$ cat config.mk
export PLATFORM = ihp-sg13g2
export DESIGN_NAME = dmem_port_arbiter
export DESIGN_NICKNAME = d
export VERILOG_FILES = /design/src/rtl/dmem_port_arbiter.sv
export SDC_FILE = /design/constraint.sdc
export NUM_CORES = 1
export LEC_CHECK = 0
export ABC_AREA = 1
export ABC_CLOCK_PERIOD_IN_PS = 1300
export BUFFER_PORTS_ARGS = -buffer_cell sg13g2_buf_2
export CAP_MARGIN = 10
export CORE_ASPECT_RATIO = 0.8
export CORE_MARGIN = 22
export CORE_UTILIZATION = 36
export CTS_CLUSTER_DIAMETER = 120
export DETAILED_ROUTE_END_ITERATION = 16
export SLEW_MARGIN = 0
export SYNTH_ARGS = -nofsm -noshare
export SYNTH_HDL_FRONTEND = slang
export SYNTH_SLANG_ARGS = --single-unit
$ cat constraint.sdc
create_clock -name clk -period 1.3 [get_ports clk]
set_input_delay 0.26 -clock clk [delete_from_list [all_inputs] [get_ports clk]]
set_output_delay 0.26 -clock clk [all_outputs]
set_load 0.01 [all_outputs]
$ cat src/rtl/dmem_port_arbiter.sv
// -----------------------------------------------------------------------------
// dmem_port_arbiter
//   Shares one single-port DataMemory between two requesters:
//     port 0 : integer load/store path
//     port 1 : FPU lwc1/swc1 path
//   Round-robin arbitration, a three-state sequencer (IDLE/ACCESS/RESP) and
//   per-port captured read data. DataMemory address/data_in/memRead are driven
//   from registers, so they never glitch.
//
// Handshake (both ports): a requester raises pN_req with we/addr/wdata and
//   holds all of them until it sees pN_gnt. pN_gnt is a one-cycle pulse that
//   means "fields latched". pN_done is a one-cycle pulse that means "access
//   finished". pN_err qualifies pN_done, and pN_rdata holds the last read.
//   Requests are sampled only while the sequencer is IDLE.
//
// Ports
//   clk, rst_n              clock (rising edge), async active-low reset
//   pN_req/we/addr/wdata    request fields, N = 0,1
//   pN_gnt/done/err/rdata   per-port response
//   mem_addr/wdata/read     to DataMemory (mem_read=1 read, 0 write)
//   mem_rdata               from DataMemory (combinational read)
//   busy                    sequencer not IDLE
//   dbg_state               current sequencer state (debug visibility)
// -----------------------------------------------------------------------------
module dmem_port_arbiter #(
  parameter int ADDR_W    = 6,
  parameter int DATA_W    = 32,
  parameter int WR_CYCLES = 1
) (
  input  logic              clk,
  input  logic              rst_n,
  input  logic              p0_req,
  input  logic              p0_we,
  input  logic [ADDR_W-1:0] p0_addr,
  input  logic [DATA_W-1:0] p0_wdata,
  output logic              p0_gnt,
  output logic              p0_done,
  output logic              p0_err,
  output logic [DATA_W-1:0] p0_rdata,
  input  logic              p1_req,
  input  logic              p1_we,
  input  logic [ADDR_W-1:0] p1_addr,
  input  logic [DATA_W-1:0] p1_wdata,
  output logic              p1_gnt,
  output logic              p1_done,
  output logic              p1_err,
  output logic [DATA_W-1:0] p1_rdata,
  output logic [ADDR_W-1:0] mem_addr,
  output logic [DATA_W-1:0] mem_wdata,
  output logic              mem_read,
  input  logic [DATA_W-1:0] mem_rdata,
  output logic              busy,
  output logic [1:0]        dbg_state
);

  typedef enum logic [1:0] {
    S_IDLE   = 2'd0,
    S_ACCESS = 2'd1,
    S_RESP   = 2'd2
  } state_e;

  localparam logic [3:0] WR_LAST = 4'(WR_CYCLES - 1);

  state_e              state_q;
  logic                we_q;
  logic                id_q;
  logic                last_q;      // port granted most recently
  logic [3:0]          cnt_q;       // remaining write cycles minus one
  logic [1:0]          gnt_q;
  logic [1:0]          done_q;
  logic [1:0]          err_q;
  logic [DATA_W-1:0]   rdata0_q;
  logic [DATA_W-1:0]   rdata1_q;
  logic [ADDR_W-1:0]   mem_addr_q;
  logic [DATA_W-1:0]   mem_wdata_q;
  logic                mem_read_q;

  // Winner selection and the winner's fields, used only in IDLE.
  logic                any_req_d;
  logic                win_d;
  logic                sel_we_d;
  logic [ADDR_W-1:0]   sel_addr_d;
  logic [DATA_W-1:0]   sel_wdata_d;
  logic                sel_mis_d;

  always_comb begin
    any_req_d   = p0_req | p1_req;
    // On contention the port not granted last wins; otherwise the sole requester.
    win_d       = (p0_req && p1_req) ? ~last_q : p1_req;
    sel_we_d    = win_d ? p1_we    : p0_we;
    sel_addr_d  = win_d ? p1_addr  : p0_addr;
    sel_wdata_d = win_d ? p1_wdata : p0_wdata;
    sel_mis_d   = |sel_addr_d[1:0];
  end

  always_ff @(posedge clk or negedge rst_n) begin
    if (!rst_n) begin
      state_q     <= S_IDLE;
      we_q        <= 1'b0;
      id_q        <= 1'b0;
      last_q      <= 1'b1;          // so that p0 wins the first contention
      cnt_q       <= '0;
      gnt_q       <= '0;
      done_q      <= '0;
      err_q       <= '0;
      rdata0_q    <= '0;
      rdata1_q    <= '0;
      mem_addr_q  <= '0;
      mem_wdata_q <= '0;
      mem_read_q  <= 1'b1;
    end else begin
      // Response strobes are single-cycle pulses by default.
      gnt_q  <= '0;
      done_q <= '0;
      err_q  <= '0;
      case (state_q)
        S_IDLE: begin
          if (any_req_d) begin
            gnt_q[win_d] <= 1'b1;
            last_q       <= win_d;
            id_q         <= win_d;
            we_q         <= sel_we_d;
            if (sel_mis_d) begin
              // Misaligned: no memory access at all, answer straight away.
              done_q[win_d] <= 1'b1;
              err_q[win_d]  <= 1'b1;
              state_q       <= S_RESP;
            end else begin
              mem_addr_q  <= sel_addr_d;
              mem_wdata_q <= sel_we_d ? sel_wdata_d : '0;
              mem_read_q  <= ~sel_we_d;
              cnt_q       <= WR_LAST;
              state_q     <= S_ACCESS;
            end
          end
        end
        S_ACCESS: begin
          if (!we_q || cnt_q == 4'd0) begin
            if (!we_q) begin
              if (id_q) rdata1_q <= mem_rdata;
              else      rdata0_q <= mem_rdata;
            end
            done_q[id_q] <= 1'b1;
            mem_addr_q   <= '0;
            mem_wdata_q  <= '0;
            mem_read_q   <= 1'b1;
            state_q      <= S_RESP;
          end else begin
            cnt_q <= cnt_q - 4'd1;
          end
        end
        S_RESP: begin
          state_q <= S_IDLE;
        end
        default: begin
          state_q <= S_IDLE;
        end
      endcase
    end
  end

  assign p0_gnt    = gnt_q[0];
  assign p1_gnt    = gnt_q[1];
  assign p0_done   = done_q[0];
  assign p1_done   = done_q[1];
  assign p0_err    = err_q[0];
  assign p1_err    = err_q[1];
  assign p0_rdata  = rdata0_q;
  assign p1_rdata  = rdata1_q;
  assign mem_addr  = mem_addr_q;
  assign mem_wdata = mem_wdata_q;
  assign mem_read  = mem_read_q;
  assign busy      = (state_q != S_IDLE);
  assign dbg_state = state_q;

endmodule

==> metrics list, run 1 <==
- Max frequency: 854 MHz
- Storage element area: 0.00578 mm2
- After global routing the overflow that remains totals 0.
- The root buffer cell chosen for the clock tree is sg13g2_buf_8.
- Critical setup path kind: reg -> reg
- TritonRoute pass-1 iters: 4
- Clock-pin slew of the registers on the worst-case setup and hold paths: 0.02 ns
- For this run, the register share of the synthesized area comes to 0.567.
- Summed over all layers, the routed wires come to 26000 um.
- The number of antenna violations at the first check in global routing came to 0.
* Hold Fails Final Rpt: 0
- Syn_nets: 770
- Count of H-tree levels built during CTS: 5
- Metal2 layer wirelength in the final routing: 15000 um
- Setup repair after global routing could not meet its margin everywhere.
* DRC viols: 0
- Minimum setup slack in the final design: 0.129 ns
- The via count of the first global-routing pass was 5595.
* Clock sinks: 118
* Synthesized flop and latch total: 118
- Setup violations remaining at the end of the flow were counted as 0.
- The mapped netlist covers 0.0102 mm2.
* Maximum clock skew at final layout: 0.0125 ns
* Max Cap Violations: 0
- Worst Path Arrival: 1.42 ns
- Violated checks: max-fanout violations
* Clock tree from TritonCTS: built
- Leaving out fill and tap cells, the most frequent cell in the layout is sg13g2_nand2_1.
- The worst setup path is launched from a flip-flop.
- Slew Limit Fails: 0
* Max Fanout on Critical Path: 8
- The floorplan step set the die width to 232 um.
- Routability Congestion: 0.533
- Cell count after synthesis: 656
* Count of antenna-violating nets left after detailed routing: 0
- For this design the static power due to leakage is 920 nW.
- CP Cell Sequence: inv_2, a21oi_1, buf_8, buf_8, buf_2, nand2_1, nand2_1, nor2b_1, nand4_1, nand2_1
- In this run the power density over the cells is 1150 mW/mm2.
- A synthesized cell averages 15.5 um2.
* Synth-to-Final Area Change: 43.4%
- Tap cell instance count: 0
- The die is 195 um tall.
- Maximum buffer depth of the clock tree: 3
- In the layout the commonest cells are sg13g2_nand2_1 (249), sg13g2_buf_2 (247), sg13g2_dfrbpq_1 (117).
* Register-to-Register Setup Slack: 0.13 ns
- In the global route stage, overall resource usage came out at 0.0762.
* Count of hold buffers inserted by post-cts repair: 0
- 226 I/O pins were placed.
- Summed over all nets, wire length on Metal3 after detailed routing comes to 10800 um.
* Endpoint required time on the critical path: 1.55 ns
* Synth warn: 1
- Row count: 39
- Detailed routing inserted a total of 5323 vias.
- Worst VDD drop: 24.4 mV
* CTS buffer count: 49
* Share of the clock period used by the worst path: 0.901
- Antenna cell count: 0
- Result of the run: finished with violations
* Post-detailed-route wirelength per cell: 25.7 um
* Length of routed Metal4 wiring: 237 um
- Wire length of the first global-routing pass: 39500 um
- Fraction of layout cells with a size suffix above 1: 0.343
- Largest net degree at the start of global routing: 17
- DIE AREA: 0.0452 mm2
- Most common cell on crit path: sg13g2_nand2_1
- The max-fanout violation count is 1.
- # port buffers: 225
- The routed design could run at a clock period as short as 1.17 ns.
- For this design, the slowest cell found on the critical path is sg13g2_dfrbpq_1.
- Remaining max-slew budget at the tightest pin: 0.910
- Counting the fill cells in the layout gives 1623.
* Initial DRC count: 206
* Core region area: 0.0277 mm2
* Post-DR vias/cell: 5.26
* Detailed placement HPWL: 21200 um
* Final hold slack: 0.0880 ns
- The final layout contains 1118 nets.
- Number of different library cells in the post-synthesis netlist: 22
* Sum of negative setup slack: 0 ns
- Starting density of the core: 0.368
- In this run the worst hold path is classified as in -> reg.
- Sort of element at the end of the critical path: flip-flop
* Clock Latency Late Sink: 0.37 ns
- OpenSTA, run right after detailed placement, puts the worst setup slack at -0.127 ns.
* Worst path max stage delay: 0.18 ns
- Combined area of the multi-input logic cells: 0.00366 mm2
- Transition at the pin with the smallest max-transition slack: 0.226 ns
[path summary, 6_finish.rpt]
check	end	from	cells after the start
worst max-delay path	mem_wdata[2]	last_q	10
worst min-delay path	p0_rdata[26]	mem_rdata[26]	3
worst max register to register	mem_wdata[2]	last_q	10
worst min register to register	mem_addr[1]	mem_addr[1]	1
max in group asynchronous	mem_wdata[6]	rst_n	3
min in group asynchronous	mem_addr[5]	rst_n	2
[power breakdown]
| group | switching [mW] | internal (mW) |
|---|---|---|
| Combinational | 2.24 | 1.95 |
| Sequential | 0.507 | 7.02 |
| Clock | 1.42 | 3.66 |
[synth_stat cells]
cell	instances	area (um2)
sg13g2_a21o_1	2	25.4
sg13g2_a21oi_1	9	81.6
sg13g2_a21oi_2	1	14.5
sg13g2_and2_1	2	18.1
sg13g2_buf_1	8	58.1
sg13g2_buf_2	21	191
sg13g2_buf_4	12	174
sg13g2_buf_8	2	47.2
sg13g2_dfrbpq_1	118	5780
sg13g2_inv_1	53	288
sg13g2_inv_2	1	7.26
sg13g2_nand2_1	251	1820
sg13g2_nand2_2	12	131
sg13g2_nand2b_1	2	18.1
sg13g2_nand3_1	14	127
sg13g2_nand4_1	37	403
sg13g2_nor2_1	7	50.8
sg13g2_nor2_2	2	21.8
sg13g2_nor2b_1	32	290
sg13g2_nor2b_2	1	12.7
sg13g2_o21ai_1	68	617
sg13g2_xor2_1	1	14.5
[metrics by stage]
step	cell area, um2	utilization	power [mW]	instances
finish	14600	0.528	16.8	1012
global route	14600	0.528	17.7	1012
CTS	14500	0.525	16.9	1009
detailed placement	13000	0.469	11.8	950
global placement	13000	0.469	11.7	949
floorplan	10200	-	9.54	656
[kinds of logic (layout without fill, tap and decap cells)]
logic type,count (synthesis),in the layout,synth area share
buffers and inverters,97,453,0.0751
AO/OA/AOI/OAI,80,80,0.0724
XOR/XNOR,1,1,0.00142
AND/OR/NAND/NOR,360,360,0.284
flip-flops,118,118,0.567
[flip-flops by register name, summed over array words and instances (netlist names)]
| signal | count |
|---|---|
| mem_wdata | 32 |
| p0_rdata | 32 |
| p1_rdata | 32 |
| mem_addr | 6 |
| cnt_q | 4 |
| dbg_state | 2 |
| done_q | 2 |
| err_q | 2 |
| gnt_q | 2 |
| id_q | 1 |
| last_q | 1 |
| mem_read | 1 |
| we_q | 1 |
[worst max-delay path, delay by kind of cell, from the launching register on]
kind,cells,cell delay [ns]
compound gates,1,0.13
buf+inv,4,0.35
flops,1,0.18
simple gates,5,0.40
[final cells by class]
cell class                      instances  area share
Clock buffer                           49       0.103
Multi-Input combinational cell        441       0.251
Inverter                               54      0.0202
Sequential cell                       118       0.396
Timing Repair Buffer                  340       0.227
Clock inverter                         10     0.00372
[per-layer routing]
| metal | GRT usage | share of wire | vias up |
|---|---|---|---|
| Metal3 | 0.117 | 0.41 | 41 |
| Metal2 | 0.196 | 0.58 | 2388 |
| Metal5 | 0 | 0 | - |
| Metal1 | - | - | 2894 |
| Metal4 | 0 | 0.0091 | 0 |
[repair_timing]
| action | CTS | global route |
|---|---|---|
| setup buffers | 0 | 3 |
| endpoints found under the setup margin | 0 | 29 |
| hold endpoints to repair | 0 | 0 |
| gates resized for setup | 0 | 13 |
(Power assumes the default switching activity.)
==> run 2: changes to the inputs <==
--- a/config.mk
+++ b/config.mk
@@ -9,7 +9,6 @@
 export ABC_CLOCK_PERIOD_IN_PS = 1300
 export BUFFER_PORTS_ARGS = -buffer_cell sg13g2_buf_2
 export CAP_MARGIN = 10
-export CORE_ASPECT_RATIO = 0.8
 export CORE_MARGIN = 22
 export CORE_UTILIZATION = 36
 export CTS_CLUSTER_DIAMETER = 120
==> run 2 against run 1 <==
Effect of this change: the run still ends with max-fanout violations unresolved; first-iteration DRC count decreased by 19%; largest cell class unchanged; via count increased by 1.6%; register-to-register slack got worse by 0.03 ns; routed wire length increased by 0.50%; worst hold slack got worse by 0.017 ns; critical path depth unchanged; highest routed layer unchanged; sequential share of layout area increased by 0.29 points.
==> metrics list, run 2 (synthesized netlist as in run 1, its figures left out) <==
- The run finished, with violations left.
- The checks that failed: max-fanout violations.
- The setup path with the least slack is of type reg -> reg.
- The placeable core region is 0.0279 mm2 (+0.99%).
- The cell sitting at the root of the clock tree is a sg13g2_buf_8.
- Remaining max-slew budget at the tightest pin: 0.910 (about the same)
* # port buffers: 225 (unchanged)
* Most frequent standard cell in the layout excluding fill and tap cells: sg13g2_buf_2
- The number of cell rows was 44 (+13%).
- Instance area at placement: 0.0129 mm2 (-0.96%)
* TritonRoute pass-1 iters: 5 (+1)
- The number of vias after detailed routing is 5409 (+1.6%).
- Net switching share of the total power: 0.250 (+0.00171)
- The number of vias per cell came to 5.35 (+1.7%).
- The switching power of the nets came to 4.19 mW (+0.44%).
- RSZ-0062 raised after global routing: yes
- In the layout the commonest cells are sg13g2_buf_2 (250), sg13g2_nand2_1 (247), sg13g2_dfrbpq_1 (116).
- The remaining global-route overflow was 0 (unchanged).
- The number of top-level pins came to 226 (unchanged).
* Hold Fails Final Rpt: 0 (unchanged)
- Count of H-tree levels built during CTS: 5 (unchanged)
- The width of the die was 212 um (-8.6%).
- The total internal power was 12.6 mW (-0.47%).
- The count of antenna diodes in the layout was 0 (unchanged).
- Clock Latency Late Sink: 0.38 ns (about the same)
* Final critical-path required period: 1.20 ns (+0.0285 ns)
- Starting density of the core: 0.365 (-0.00361)
- Pins over their fanout limit: 1 (unchanged)
- The clock-pin slew of the registers on the worst-case setup and hold paths is 0.02 ns (about the same).
- Post-detailed-route wirelength per cell: 25.8 um (+0.60%)
* Transition at the pin with the smallest max-transition slack: 0.227 ns (+0.000346 ns)
- Worst path max stage delay: 0.20 ns (+0.02 ns)
- Count of antenna-violating nets left after detailed routing: 0 (unchanged)
- The maximum clock frequency is 834 MHz (-2.4%).
- Slew Limit Fails: 0 (unchanged)
- Fraction of layout cells with a size suffix above 1: 0.343 (about the same)
- The maximum number of pins on one net before global-route repair is 17 (unchanged).
* Clock tree from TritonCTS: built
- The max-cap check violation count is 0 (unchanged).
- The required time at the endpoint of the critical path is 1.54 ns (about the same).
- Via count of the first global-routing pass: 5651 (+1.0%)
- The worst setup path is captured at a flip-flop.
* CTS buffer count: 49 (unchanged)
- The number of antenna violations at the first check in global routing is 0 (unchanged).
* Synth-to-Final Area Change: 42.4%
- On the critical path the largest part of the delay comes from simple AND/OR/NAND/NOR gates.
* Worst VDD drop: 49.2 mV (+100%)
* Fin area: 0.0145 mm2 (-0.70%)
* Ratio of total power to cell area: 1160 mW/mm2 (+0.46%)
- The setup skew after layout is 0.0216 ns (+0.00903 ns).
- The number of sinks handled by clock tree synthesis came to 118 (unchanged).
* All-Layer GR Usage: 0.0772 (+0.000966)
- CP Cell Sequence: nor2_2, nand3_1, nand2_2, nor2_2, nor2b_2, nand3_1, buf_8, buf_4, nand2_1, nand2_2
* Maximum buffer depth of the clock tree: 3 (unchanged)
* Slowest-stage cell, CP: sg13g2_dfrbpq_2
* Detailed placement HPWL: 21400 um (+0.65%)
- DIE AREA: 0.0451 mm2 (-0.20%)
- Number of buffers and inverters on the critical path: 2 (-2)
- Share of the clock period used by the worst path: 0.922 (+0.0219)
* Clock network power share: 0.302 (about the same)
- The relative contribution of combinational cells to total power is 0.248 (about the same).
- Net count of the finished layout: 1117 (-0.089%)
- The static leakage is 947 nW (+3.0%).
- The register share of total power came to 0.449 (about the same).
- Wire length of the first global-routing pass: 39200 um (-0.87%)
* Routability Congestion: 0.542 (+1.8%)
* Count of endpoints failing setup in the final report: 0 (unchanged)
* Post-layout total power: 16.8 mW (-0.24%)
- HP Class: in -> reg
* Max Fanout on Critical Path: 8 (unchanged)
- The iteration-0 DRC count of the detailed router came to 167 (-19%).
- Worst Path Arrival: 1.44 ns (+0.02 ns)
* Tap cell instance count: 0 (unchanged)
- STA classifies the critical path startpoint as a flip-flop.
- Aggregate routed wire length: 26100 um (+0.50%)
* DRC viols: 0 (unchanged)
* Die height: 212 um (+9.1%)
==> run 2: worst register-to-register path, stage by stage (launching register included) <==
cell	delay [ns]
sg13g2_dfrbpq_2	0.20
sg13g2_nor2_2	0.07
sg13g2_nand3_1	0.14
sg13g2_nand2_2	0.06
sg13g2_nor2_2	0.04
sg13g2_nor2b_2	0.08
sg13g2_nand3_1	0.16
sg13g2_buf_8	0.13
sg13g2_buf_4	0.10
sg13g2_nand2_1	0.05
sg13g2_nand2_2	0.05
==> run 2: per-layer routing <==
metal / wire (um) / global-route usage / vias up
Metal1: - / - / 2888
Metal2: 15600 / 0.210 / 2434
Metal3: 10000 / 0.109 / 87
Metal4: 536 / 0.00148 / 0
Metal5: 0 / 0 / -
==> run 2: final timing paths <==
check / startpoint / endpoint / slack [ns] / cells after the start
setup / recovery: cnt_q[1] / mem_wdata[21] / 0.10 / 10
hold / removal: mem_rdata[30] / p1_rdata[30] / 0.07 / 3
setup reg to reg: cnt_q[1] / mem_wdata[21] / 0.10 / 10
hold reg to reg: mem_addr[1] / mem_addr[1] / 0.28 / 1
max in group asynchronous: rst_n / p1_rdata[7] / 0.74 / 3
min in group asynchronous: rst_n / mem_wdata[22] / 0.19 / 1
==> run 2: per-stage QoR <==
step | util | hold WS, ns | setup TNS [ns] | cells | setup WS (ns)
3_3_place_gp | 0.460 | 0.274 | 0 | 946 | 0.0424
4_1_cts | 0.516 | 0.0571 | 0 | 1005 | 0.0529
3_5_place_dp | 0.460 | 0.272 | -0.211 | 946 | -0.0238
6_report | 0.519 | 0.0712 | 0 | 1011 | 0.101
5_1_grt | 0.519 | 0.0187 | -0.669 | 1011 | -0.0403
2_1_floorplan | - | 0.267 | 0 | 656 | 0.226
==> run 2: power groups by stage <==
stage / sequential (mW) / clock, mW / combinational (mW)
floorplan: 7.78 / 0 / 1.76
global placement: 7.55 / 0 / 4.06
detailed placement: 7.57 / 0 / 4.12
CTS: 7.56 / 5.13 / 4.13
global route: 7.68 / 5.34 / 4.62
finish: 7.54 / 5.07 / 4.16
==> run 2: cell type report <==
class	instances	area, um2
clock buffer	49	1500
clock inverter	10	54.4
fill	1615	13400
inverter	54	298
multi-input combinational	441	3670
sequential	118	5780
timing repair buffer	339	3210
==> run 2: repair_timing <==
item,CTS,global route
resized for setup,0,16
hold endpoints to repair,0,0
setup buffers,0,6
setup endpoints to repair,0,40
hold buffers,0,0
==> run 3: changes to the inputs <==
--- a/config.mk
+++ b/config.mk
@@ -13,7 +13,8 @@
 export CORE_UTILIZATION = 36
 export CTS_CLUSTER_DIAMETER = 120
 export DETAILED_ROUTE_END_ITERATION = 16
-export SLEW_MARGIN = 0
+export RECOVER_POWER = 25
+export SLEW_MARGIN = 5
 export SYNTH_ARGS = -nofsm -noshare
 export SYNTH_HDL_FRONTEND = slang
 export SYNTH_SLANG_ARGS = --single-unit
==> run 3 against run 2 <==
Effect of this change: the run still ends with max-fanout violations unresolved; largest cell class unchanged; final cell count did not move; register-to-register slack about the same; global-route usage stayed put; largest power group unchanged; critical endpoint unchanged.
==> metrics list, run 3 (synthesized netlist as in run 1, its figures left out) <==
* Largest net degree at the start of global routing: 17 (unchanged)
* Share of the clock period used by the worst path: 0.923 (about the same)
- RSZ-0062 raised after global routing: yes
- The Metal3 layer wire length in the routed design is 10000 um (+0.11%).
* Starting density of the core: 0.365 (unchanged)
- Combinational share of power: 0.247 (about the same)
* Metal2 layer wirelength in the final routing: 15400 um (-1.2%)
- The pin slew with the least headroom to its limit came to 0.233 ns (+0.00622 ns).
- Slew Limit Fails: 0 (unchanged)
- Instance area at placement: 0.0129 mm2 (unchanged)
* All-Layer GR Usage: 0.0772 (unchanged)
- The setup skew after layout came to 0.0215 ns (-0.0000505 ns).
- Via count of the first global-routing pass: 5651 (unchanged)
- Count of endpoints failing setup in the final report: 0 (unchanged)
- The count of buffers inserted at the top-level ports came to 225 (unchanged).
* Clock tree from TritonCTS: built
* Ratio of total power to cell area: 1160 mW/mm2 (+0.29%)
- The number of top-level pins came to 226 (unchanged).
- Antenna cell count: 0 (unchanged)
- Wire length of the first global-routing pass: 39200 um (unchanged)
- Pins over their fanout limit: 1 (unchanged)
* Final critical-path required period: 1.20 ns (+0.000147 ns)
- TritonRoute pass-1 iters: 4 (-1)
* Clock Latency Late Sink: 0.38 ns (about the same)
* Length of routed Metal4 wiring: 698 um (+30%)
- The path class of the tightest hold or removal check is in -> reg.
- CTS buffer count: 49 (unchanged)
- Net load switching power: 4.18 mW (-0.24%)
* Initial DRC count: 157 (-6.0%)
* Net count of the finished layout: 1117 (unchanged)
- Count of antenna-violating nets left after detailed routing: 0 (unchanged)
* Die height: 212 um (unchanged)
- Fin area: 0.0145 mm2 (-0.41%)
- The register share of total power is 0.450 (about the same).
- Clock-pin slew of the registers on the worst-case setup and hold paths: 0.02 ns (about the same)
- Post-DR vias/cell: 5.35 (about the same)
* Cell-internal power: 12.6 mW (about the same)
- Detailed placement HPWL: 21400 um (unchanged)
* Count of H-tree levels built during CTS: 5 (unchanged)
- Hold Fails Final Rpt: 0 (unchanged)
- Most frequent standard cell in the layout excluding fill and tap cells: sg13g2_nand2_1
* Fraction of layout cells with a size suffix above 1: 0.332 (-0.0109)
- The number of cell rows is 44 (unchanged).
- Critical setup path kind: reg -> reg
- The number of antenna violations at the first check in global routing is 0 (unchanged).
* Clock sinks: 118 (unchanged)
- The number of well-tap cells placed came to 0 (unchanged).
- Type of origin of the critical path: flip-flop
* Clock network power share: 0.303 (about the same)
- The switching power share of the total was 0.250 (-0.000293).
* Total instance count after detailed placement: 946 (unchanged)
- The maximum clock frequency came to 834 MHz (about the same).
- Count of hold buffers inserted by post-cts repair: 0 (unchanged)
- The worst IR drop on VDD is 20.8 mV (-58%).
- DIE AREA: 0.0451 mm2 (unchanged)
* Uppermost layer routed: Metal4
* Minimum setup slack in the final design: 0.101 ns (-0.000147 ns)
- Aggregate routed wire length: 26100 um (about the same)
* Post-Place Worst Slack: -0.0238 ns (unchanged)
- The total negative slack was 0 ns (unchanged).
- The tree is rooted in a sg13g2_buf_8.
- Final cell count without fillers: 1011 (unchanged)
* Worst Path Arrival: 1.44 ns (about the same)
- Post-detailed-route wirelength per cell: 25.8 um (about the same)
- The placeable core region came to 0.0279 mm2 (unchanged).
- Overall via count from detail_route: 5412 (+0.055%)
- Post-layout total power: 16.7 mW (-0.12%)
- The required time at the endpoint of the critical path came to 1.54 ns (about the same).
- Total congestion overflow: 0 (unchanged)
- The maximum fanout along the worst path is 8 (unchanged).
- Remaining max-slew budget at the tightest pin: 0.907 (-0.00248)
- Routability Congestion: 0.542 (unchanged)
- From synthesis to final layout, the design area changed by 41.8%.
- Max Cap Violations: 0 (unchanged)
- Sort of element at the end of the critical path: flip-flop
- Maximum buffer depth of the clock tree: 3 (unchanged)
- Fillers: 1621 (+0.37%)
- Standby leakage power: 949 nW (+0.19%)
- Leading cell types in the layout, fill and taps excluded: sg13g2_nand2_1 (247), sg13g2_buf_2 (243), sg13g2_dfrbpq_1 (116)
- Horizontal extent of the die: 212 um (unchanged)
- The checks that failed: max-fanout violations.
- The run finished, with violations left.
- DRC viols: 0 (unchanged)
-- run 3: cell types whose count changed in the layout (fill, tap and decap cells not counted) --
cell,before,now
sg13g2_buf_8,40,38
sg13g2_buf_4,14,12
sg13g2_buf_1,66,77
sg13g2_buf_2,250,243
-- run 3: final timing paths --
path | start | endpoint | slack, ns | cells after the start
worst max-delay path | cnt_q[1] | mem_wdata[21] | 0.10 | 10
worst min-delay path | mem_rdata[30] | p1_rdata[30] | 0.07 | 3
worst max register to register | cnt_q[1] | mem_wdata[21] | 0.10 | 10
worst min register to register | mem_addr[1] | mem_addr[1] | 0.28 | 1
max in group asynchronous | rst_n | mem_addr[2] | 0.48 | 3
min in group asynchronous | rst_n | mem_wdata[15] | 0.27 | 1
-- run 3: layout make-up --
type | count | area [um2] | share of cell area
inverter | 54 | 298 | 0.0206
clock buffer | 49 | 1500 | 0.104
clock inverter | 10 | 54.4 | 0.00377
multi-input combinational | 441 | 3670 | 0.254
timing repair buffer | 339 | 3150 | 0.218
sequential | 118 | 5780 | 0.400
-- run 3: power by group through the flow --
stage | registers (mW) | logic [mW] | clock network (mW)
2_1_floorplan | 7.78 | 1.76 | 0
6_report | 7.53 | 4.14 | 5.07
3_5_place_dp | 7.57 | 4.12 | 0
4_1_cts | 7.56 | 4.13 | 5.13
5_1_grt | 7.68 | 4.61 | 5.34
3_3_place_gp | 7.55 | 4.06 | 0
-- run 3: worst max-delay path, cell delays in order, from the launching register on --
cell             delay, ns
sg13g2_dfrbpq_2       0.20
sg13g2_nor2_2         0.07
sg13g2_nand3_1        0.14
sg13g2_nand2_2        0.06
sg13g2_nor2_2         0.04
sg13g2_nor2b_2        0.08
sg13g2_nand3_1        0.16
sg13g2_buf_8          0.13
sg13g2_buf_4          0.10
sg13g2_nand2_1        0.05
sg13g2_nand2_2        0.05
-- run 3: layer usage --
layer / global-route usage / vias to the layer above
Metal4: 0.00148 / 0
Metal5: 0 / -
Metal2: 0.210 / 2432
Metal1: - / 2890
Metal3: 0.109 / 90
-- run 3: metrics by stage --
| step | util | hold slack [ns] |
|---|---|---|
| floorplan | - | 0.267 |
| global placement | 0.460 | 0.274 |
| detailed placement | 0.460 | 0.272 |
| CTS | 0.516 | 0.0571 |
| global route | 0.517 | 0.0187 |
| finish | 0.517 | 0.0712 |
-- run 3: timing repair --
item / in CTS / in global routing
hold endpoints to repair: 0 / 0
setup buffers: 0 / 6
resized for setup: 0 / 16
setup endpoints to repair: 0 / 40
